$ cat src/rtl/vga_timing_generator_if.sv
// Raster timing bus between the VGA timing generator and its pixel-fetch/DAC consumers.
// Optional line-compare interrupt signals are present only with VGA_TIMING_LINE_IRQ_EN.
interface vga_timing_generator_if;
   logic        pixel_en;
   logic        hsync;
   logic        vsync;
   logic        display_en;
   logic [10:0] x;
   logic [9:0]  y;
   logic        line_start;
   logic        frame_start;
`ifdef VGA_TIMING_LINE_IRQ_EN
   logic [9:0]  line_cmp;
   logic        irq_ack;
   logic        line_irq;
`endif

`ifdef VGA_TIMING_LINE_IRQ_EN
   modport master (
      input  pixel_en, line_cmp, irq_ack,
      output hsync, vsync, display_en, x, y, line_start, frame_start, line_irq
   );
   modport slave (
      output pixel_en, line_cmp, irq_ack,
      input  hsync, vsync, display_en, x, y, line_start, frame_start, line_irq
   );
`else
   modport master (
      input  pixel_en,
      output hsync, vsync, display_en, x, y, line_start, frame_start
   );
   modport slave (
      output pixel_en,
      input  hsync, vsync, display_en, x, y, line_start, frame_start
   );
`endif
endinterface

$ cat src/rtl/vga_timing_generator.sv
// Raster timing generator: advances pixel/line counters on the pixel strobe and
// produces registered sync, display enable, coordinates and line/frame strobes.
// Optional feature macro: VGA_TIMING_LINE_IRQ_EN (sticky line-compare interrupt).
module vga_timing_generator #(
   parameter int unsigned H_ACTIVE  = 640,
   parameter int unsigned H_FP      = 16,
   parameter int unsigned H_SYNC    = 96,
   parameter int unsigned H_BP      = 48,
   parameter int unsigned V_ACTIVE  = 480,
   parameter int unsigned V_FP      = 10,
   parameter int unsigned V_SYNC    = 2,
   parameter int unsigned V_BP      = 33,
   parameter bit          HSYNC_POL = 1'b0,
   parameter bit          VSYNC_POL = 1'b0
) (
   input  logic                   clkin,
   input  logic                   reset,
   vga_timing_generator_if.master bus
);

   localparam int unsigned HW      = 11;
   localparam int unsigned VW      = 10;
   localparam int unsigned H_TOTAL = H_ACTIVE + H_FP + H_SYNC + H_BP;
   localparam int unsigned V_TOTAL = V_ACTIVE + V_FP + V_SYNC + V_BP;

   localparam logic [HW-1:0] H_LAST   = HW'(H_TOTAL - 1);
   localparam logic [VW-1:0] V_LAST   = VW'(V_TOTAL - 1);
   localparam logic [HW-1:0] H_ACT    = HW'(H_ACTIVE);
   localparam logic [VW-1:0] V_ACT    = VW'(V_ACTIVE);
   localparam logic [HW-1:0] HS_START = HW'(H_ACTIVE + H_FP);
   localparam logic [HW-1:0] HS_END   = HW'(H_ACTIVE + H_FP + H_SYNC);
   localparam logic [VW-1:0] VS_START = VW'(V_ACTIVE + V_FP);
   localparam logic [VW-1:0] VS_END   = VW'(V_ACTIVE + V_FP + V_SYNC);

   logic [HW-1:0] h_cnt, h_nxt;
   logic [VW-1:0] v_cnt, v_nxt;
   logic          line_wrap;
   logic          hsync_nxt, vsync_nxt, de_nxt;
   logic          hsync_q, vsync_q, de_q, line_start_q, frame_start_q;

   // Next counter values; a horizontal wrap also steps the line counter.
   always_comb begin
      h_nxt     = h_cnt;
      v_nxt     = v_cnt;
      line_wrap = 1'b0;
      if (bus.pixel_en) begin
         if (h_cnt == H_LAST) begin
            h_nxt     = '0;
            line_wrap = 1'b1;
            v_nxt     = (v_cnt == V_LAST) ? '0 : v_cnt + VW'(1);
         end else begin
            h_nxt = h_cnt + HW'(1);
         end
      end
   end

   // Level outputs decoded from the next counter values so they align with x/y.
   always_comb begin
      hsync_nxt = ~HSYNC_POL;
      vsync_nxt = ~VSYNC_POL;
      de_nxt    = 1'b0;
      if (h_nxt >= HS_START && h_nxt < HS_END) hsync_nxt = HSYNC_POL;
      if (v_nxt >= VS_START && v_nxt < VS_END) vsync_nxt = VSYNC_POL;
      if (h_nxt < H_ACT && v_nxt < V_ACT)      de_nxt    = 1'b1;
   end

   // Counter and output registers; strobes are single-cycle by construction.
   always_ff @(posedge clkin) begin
      if (reset) begin
         h_cnt         <= H_LAST;
         v_cnt         <= V_LAST;
         hsync_q       <= ~HSYNC_POL;
         vsync_q       <= ~VSYNC_POL;
         de_q          <= 1'b0;
         line_start_q  <= 1'b0;
         frame_start_q <= 1'b0;
      end else begin
         h_cnt         <= h_nxt;
         v_cnt         <= v_nxt;
         hsync_q       <= hsync_nxt;
         vsync_q       <= vsync_nxt;
         de_q          <= de_nxt;
         line_start_q  <= line_wrap;
         frame_start_q <= line_wrap && (v_nxt == '0);
      end
   end

   assign bus.x           = h_cnt;
   assign bus.y           = v_cnt;
   assign bus.hsync       = hsync_q;
   assign bus.vsync       = vsync_q;
   assign bus.display_en  = de_q;
   assign bus.line_start  = line_start_q;
   assign bus.frame_start = frame_start_q;

`ifdef VGA_TIMING_LINE_IRQ_EN
   logic line_irq_q;
   logic irq_set;

   // Compare against the line being entered; out-of-range compare values never match.
   assign irq_set = line_wrap && (v_nxt == bus.line_cmp);

   // Sticky interrupt flag: a new match takes priority over acknowledge.
   always_ff @(posedge clkin) begin
      if (reset) begin
         line_irq_q <= 1'b0;
      end else if (irq_set) begin
         line_irq_q <= 1'b1;
      end else if (bus.irq_ack) begin
         line_irq_q <= 1'b0;
      end
   end

   assign bus.line_irq = line_irq_q;
`endif

endmodule
$ cat src/flat_wrapper.sv
// flat-port wrapper written by rule: the top's interface ports become plain ports
module vga_timing_generator_flat 
#(
   parameter int unsigned H_ACTIVE  = 640,
   parameter int unsigned H_FP      = 16,
   parameter int unsigned H_SYNC    = 96,
   parameter int unsigned H_BP      = 48,
   parameter int unsigned V_ACTIVE  = 480,
   parameter int unsigned V_FP      = 10,
   parameter int unsigned V_SYNC    = 2,
   parameter int unsigned V_BP      = 33,
   parameter bit          HSYNC_POL = 1'b0,
   parameter bit          VSYNC_POL = 1'b0
)
  (clkin, reset, bus_pixel_en, bus_hsync, bus_vsync, bus_display_en, bus_x, bus_y, bus_line_start, bus_frame_start);
  vga_timing_generator_if bus_i ();
  input  logic clkin;
  input  logic reset;
  input wire logic [$bits(bus_i.pixel_en)-1:0] bus_pixel_en;
  output wire logic [$bits(bus_i.hsync)-1:0] bus_hsync;
  output wire logic [$bits(bus_i.vsync)-1:0] bus_vsync;
  output wire logic [$bits(bus_i.display_en)-1:0] bus_display_en;
  output wire logic [$bits(bus_i.x)-1:0] bus_x;
  output wire logic [$bits(bus_i.y)-1:0] bus_y;
  output wire logic [$bits(bus_i.line_start)-1:0] bus_line_start;
  output wire logic [$bits(bus_i.frame_start)-1:0] bus_frame_start;
  assign bus_i.pixel_en = bus_pixel_en;
  assign bus_hsync = bus_i.hsync;
  assign bus_vsync = bus_i.vsync;
  assign bus_display_en = bus_i.display_en;
  assign bus_x = bus_i.x;
  assign bus_y = bus_i.y;
  assign bus_line_start = bus_i.line_start;
  assign bus_frame_start = bus_i.frame_start;
  vga_timing_generator #(.H_ACTIVE(H_ACTIVE), .H_FP(H_FP), .H_SYNC(H_SYNC), .H_BP(H_BP), .V_ACTIVE(V_ACTIVE), .V_FP(V_FP), .V_SYNC(V_SYNC), .V_BP(V_BP), .HSYNC_POL(HSYNC_POL), .VSYNC_POL(VSYNC_POL)) u_core (.clkin(clkin), .reset(reset), .bus(bus_i));
endmodule
$ cat config.mk
export PLATFORM = asap7
export DESIGN_NAME = vga_timing_generator_flat
export DESIGN_NICKNAME = d
export VERILOG_FILES = /design/src/rtl/vga_timing_generator_if.sv /design/src/rtl/vga_timing_generator.sv /design/src/flat_wrapper.sv
export SDC_FILE = /design/constraint.sdc
export NUM_CORES = 1
export LEC_CHECK = 0
export ABC_AREA = 1
export BUFFER_PORTS_ARGS = -buffer_cell BUFx4_ASAP7_75t_R
export CAP_MARGIN = 20
export CORE_MARGIN = 3
export CORE_UTILIZATION = 45
export CORNER = WC
export DETAILED_ROUTE_END_ITERATION = 10
export PLACE_DENSITY = 0.78
export SLEW_MARGIN = 20
export SYNTH_ARGS = -nofsm -noshare
export SYNTH_HDL_FRONTEND = slang
export SYNTH_SLANG_ARGS = --single-unit
$ cat constraint.sdc
# times in ps, capacitances in fF
create_clock -name clkin -period 870 [get_ports clkin]
set_input_delay 130.5 -clock clkin [delete_from_list [all_inputs] [get_ports clkin]]
set_output_delay 130.5 -clock clkin [all_outputs]
set_load 1 [all_outputs]
# Word-level counts from Yosys, hierarchy flattened
# Index checks and enable logic that the tools add are counted.
[word_totals] input_bits=3 register_bits=26
[op_classes] mux=10 reduce_logical=5 n_addsub=2 n_lt_le_gt_ge=6 eq_ne=2
[ops] operator="two-way mux 10 bit" count=3
[ops] operator="less-than comparator 11 x 10 -> 1 bit (second input constant)" count=2
[ops] operator="two-way mux 11 bit" count=2
[ops] operator="less-than comparator 10 x 9 -> 1 bit (second input constant)" count=2
[ops] operator="adder 11 x 1 -> 11 bit (second input constant)" count=1
[ops] operator="equality test 11 x 10 -> 1 bit (second input constant)" count=1
[ops] operator=">= comparator 11 x 10 -> 1 bit (second input constant)" count=1
[ops] operator="adder 10 x 1 -> 10 bit (second input constant)" count=1
[ops] operator="equality test 10 bit (second input constant)" count=1
[ops] operator=">= comparator 10 x 9 -> 1 bit (second input constant)" count=1
[ops] operator="zero test 10 bit" count=1
[ops] operator="two-way mux 1 bit" count=5
[ops] operator="logical AND 1 bit" count=4

# Depth between registers and ports, before layout
[logic_depth] ltp_word=7 mapped_depth=12 depth_no_buf=11

# Worst setup path after synthesis
# No wires, ideal clock.
[synth_timing] path_type="input to register" from="input bus_pixel_en" to="register u_core.vsync_q, in the netlist u_core.bus.vsync" arrival_time_ps=422.7 required_time_ps=840.2 slack_ps=417.5 cell_stages=12 cell_sequence="BUFx12f > INVx8 > NOR2x2 > NAND2x2 > NOR2x2 > NAND2x2 > NOR2x2 > AOI21x1 > INVx2 > NAND3x1 > NOR2x1 > NAND2x2"
[synth_between] elab_chain_cells=4
[synth_lines] item="start: declaration" line="flat_wrapper.sv:19" source="input wire logic [$bits(bus_i.pixel_en)-1:0] bus_pixel_en;"
[synth_lines] item="two-way mux 10 bit (*)" line="vga_timing_generator.sv:46" source="if (bus.pixel_en) begin"
[synth_lines] item=">= comparator 10 x 9 -> 1 bit or less-than comparator 10 x 9 -> 1 bit (tied branches)" line="vga_timing_generator.sv:63" source="if (v_nxt >= VS_START && v_nxt < VS_END) vsync_nxt = VSYNC_POL;"
[synth_lines] item="logical AND 1 bit (*)" line="vga_timing_generator.sv:63"
[synth_lines] item="two-way mux 1 bit (*)" line="vga_timing_generator.sv:63"
[synth_lines] item="end signal: assignment" line="vga_timing_generator.sv:73" source="vsync_q <= ~VSYNC_POL;"
[synth_lines] item="end signal: assignment" line="vga_timing_generator.sv:81" source="vsync_q <= vsync_nxt;"
[synth_lines] item="end: declaration" line="vga_timing_generator.sv:39" source="logic hsync_q, vsync_q, de_q, line_start_q, frame_start_q;"
# Every way passes the cells marked *; elsewhere a longest branch is shown, timed or not.
# A chain may end at the register's enable or synchronous reset.

# Worst setup path after layout
[layout_timing] from="register u_core.h_cnt[0], in the netlist u_core.bus.x[0]" to="register u_core.de_q, in the netlist u_core.bus.display_en"
[layout_between] elab_chain_cells=6
[layout_lines] item="start: declaration" line="vga_timing_generator.sv:35" source="logic [HW-1:0] h_cnt, h_nxt;"
[layout_lines] item="start signal: assignment" line="vga_timing_generator.sv:78" source="h_cnt <= h_nxt;"
[layout_lines] item="adder 11 x 1 -> 11 bit or equality test 11 x 10 -> 1 bit (tied branches)" line="vga_timing_generator.sv:52, vga_timing_generator.sv:47"
[layout_lines] item="two-way mux 11 bit or two-way mux 10 bit (tied branches)" line="vga_timing_generator.sv:47" source="if (h_cnt == H_LAST) begin"
[layout_lines] item="two-way mux 11 bit or two-way mux 10 bit (tied branches)" line="vga_timing_generator.sv:46"
[layout_lines] item="less-than comparator 11 x 10 -> 1 bit or less-than comparator 10 x 9 -> 1 bit (tied branches)" line="vga_timing_generator.sv:64" source="if (h_nxt < H_ACT && v_nxt < V_ACT) de_nxt = 1'b1;"
[layout_lines] item="logical AND 1 bit (*)" line="vga_timing_generator.sv:64"
[layout_lines] item="two-way mux 1 bit (*)" line="vga_timing_generator.sv:64"
[layout_lines] item="end signal: assignment" line="vga_timing_generator.sv:82" source="de_q <= de_nxt;"
[layout_lines] item="end: declaration" line="vga_timing_generator.sv:39"
# Marks and branches as above.

==> impl_metrics.csv <==
group,metric,value,unit
routing,first_pass_iters,2,
setup_path,cp-end-kind,"flip-flop",
yosys,synth_area,28.84,um2
sta,finalHoldViolCount,0,
pwr,switching_share,40.67,%
yosys,ys_seq_area_share,26.29,%
pwr,peakVddDrop,0.7826,mV
setup_path,cp_num_cells,10,
yosys,syn_nets,235,
sta,setup_viol,0,
yosys,synth-async-reset-ratio,0,%
floorplan,die_h,14.01,um
run,cap_violations,0,
routing,routedLengthm2,199,um
setup_path,crit_start,"u_core.bus.x[0]",
setup_path,path_buf_inv,0,
clock_network,holdBufCountCts,0,
placed_design,place_ws,367.3,ps
setup_path,required,928,ps
routing,drtIter0Drc,38,
global_routing,grt_max_degree,17,
sta,slew_headroom,27.03,%
routing,drc,0,
placed_design,io_buffers,28,
setup_path,crit_fanout,4,
min_path,worstHoldPathType,"in2reg",
pwr,p_per_area,2570,nW/um2
min_path,whs_path_depth,2,
placed_design,placed_area,32.41,um2
setup_path,reg2reg_from,"u_core.bus.x[0]",
yosys,ys_warn_count,1,
setup_path,crit_path_max_incr_delay,119,ps
layout,fin_util,54.49,%
layout,layout.cells.non_filler,313,
yosys,netlist.area_leader.share,26.29,%
clock_network,cts_setup_buffers,0,
yosys,syn_avg_cell_area,0.1243,um2
min_path,hp-start,"reset",
yosys,synthFlopType,"DFFHQNx1",
placed_design,dpl.hpwl,451.4,um
clock_network,cts_tree,"done",
floorplan,initial_core_util,48.06,%
floorplan,core_area,60.01,um2
floorplan,die-area,196.1,um2
layout,nets,261,
global_routing,grt_pass1_vias,1751,
outcome,status,"finished, final reports clean",
sta,rsz0062_at_grt,"no",
setup_path,reg2regPathDepth,10,
sta,fin_worst_skew,8.283,ps
clock_network,clock-sinks,26,
routing,antenna_left,0,
floorplan,fp-row-count,28,
setup_path,endpoint,"u_core.bus.display_en",
routing,wire_per_inst,1.661,um
pwr,p_seq_share,41.0,%
yosys,yosysMostFrequentCell,"INVx1",
pwr,p_int,0.00004947,W
clock_network,root_buffer,"BUFx2",
placed_design,place_congestion,0.5266,
global_routing,grt_use_total,3.417,%
setup_path,path_cells,"NOR2x1, NAND2x2, NOR2x1, NAND2x2, OAI21x1, NAND3x1, NOR2x1, NAND2x1, NAND2x1, NOR2x2",
routing,routed_wl,520,um
sta,period_share,53.73,%
floorplan,die_w,14.01,um
clock_network,clk_latency,77,ps
setup_path,path_class,"reg2reg",
clock_network,cts_resized,0,
layout,syn2layout_area_growth,13.40,%
yosys,synth_area_leaders,"DFFHQNx1 26%, NAND2x1 7.9%, NOR2x1 7.9%",
floorplan,io_pins,29,
layout,diodes,0,
setup_path,r2r-end,"u_core.bus.display_en",
global_routing,grt-ovfl-total,0,
setup_path,slowest_stage,"DFFHQNx1",
sta,fmaxAchievable,2.139,GHz
yosys,ys_ff_latch,26,
layout,drive_above_1_share,36.19,%
clock_network,clk_pin_slew,74,ps
setup_path,start_kind,"flip-flop",
pwr,p_leak,405.4,nW
routing,wl_m3,253,um
global_routing,grt_first_pass_wirelength,877,um
layout,fin_area,32.70,um2
yosys,syn_inst,232,
setup_path,cpLargestDelayFamily,"simple AND/OR/NAND/NOR gates",
yosys,synth_top_area_cell,"DFFHQNx1",
yosys,synth_common_cells,"33 x INVx1, 26 x DFFHQNx1, 26 x NAND2x1, 26 x NOR2x1, 15 x AND2x2",
clock_network,cts_buffers,3,
setup_path,worstPathArrival,526,ps
yosys,yosysUniqueCellTypes,27,
sta,finalSetupTns,0,ps
pwr,comb_power_share,44.7,%
routing,num_vias,1767,
routing,viasPerCell,5.645,
routing,route.m4.wl,55,um
sta,fin_crit,467.4,ps
placed_design,placed_cells,309,
pwr,p_switching,0.00003418,W
pwr,p_clk_share,14.3,%
sta,timing.final.ws_setup,402.6,ps
clock_network,cts_buffer_depth,2,
sta,maxSlewViolCount,0,
setup_path,r2r_slack,403,ps
sta,worst_slew_pin_slew,233.5,ps
setup_path,path_common_cell,"NOR2x1",
clock_network,htreeDepth,1,
## metal layers
layer  vias up  part of all wire, %  GRT usage [%]
M7           -                    0              0
M6           0                    0              0
M5           0                  2.3         0.6337
M4          16                   11          1.831
M3          62                   49          6.673
M2         937                   38          7.414
M1         752                    -              -
## sequential cells by signal, indices dropped and copies added (netlist names)
signal,cells
u_core.bus.vsync,1
u_core.bus.frame_start,1
u_core.bus.display_en,1
u_core.bus.hsync,1
u_core.bus.x,11
u_core.bus.line_start,1
u_core.bus.y,10
## power by group through the flow
stage	clock network [W]	registers, W	logic, W
after floorplan	0	0.0000350	0.0000324
after global placement	0	0.0000357	0.0000377
after detailed placement	0	0.0000357	0.0000379
after CTS	0.0000121	0.0000345	0.0000380
after global routing	0.0000132	0.0000347	0.0000401
final	0.0000120	0.0000345	0.0000375
## area by class of cell
class / instances / area, um2
fill: 345 / 27.31
clock buffer: 3 / 0.2187
multi-input combinational: 153 / 18.02
clock inverter: 1 / 0.07290
timing repair buffer: 28 / 2.858
tap: 56 / 1.633
inverter: 46 / 2.318
sequential: 26 / 7.582
## worst min path at each step
stage / slack [ps] / end
after floorplan: 99 / u_core.bus.y[1]
after global placement: 110 / u_core.bus.y[1]
after detailed placement: 112 / u_core.bus.y[1]
after CTS: 75 / u_core.bus.x[7]
after global routing: 70 / u_core.bus.x[7]
final: 74 / u_core.bus.x[7]
## logic make-up (layout without fill, tap and decap cells)
kind of cell    Yosys count  after routing  synth area share, %
simple gates            120            120                47.93
buf+inv                  53             78                11.22
compound gates           26             26                10.67
flops                    26             26                26.29
xor+xnor                  7              7                3.893
## through the flow
stage,power (W),hold slack (ps)
4_1_cts,0.00008463,75.39
2_1_floorplan,0.00006741,98.65
5_1_grt,0.00008802,69.58
6_report,0.00008405,74.46
3_5_place_dp,0.00007361,111.7
3_3_place_gp,0.00007341,109.6
## cells in the final DEF, fill, tap and decap left out, drive strengths merged
cell type / n
NOR3: 7
AND3: 8
AND2: 15
OA211: 1
INV: 47
AOI21: 10
NAND3: 15
AND4: 2
BUF: 31
OA21: 1
NAND2: 36
NOR2: 36
DFFHQN: 26
OR3: 1
XOR2: 7
AO21: 2
AOI211: 2
OAI21: 10
(Power assumes the default switching activity.)
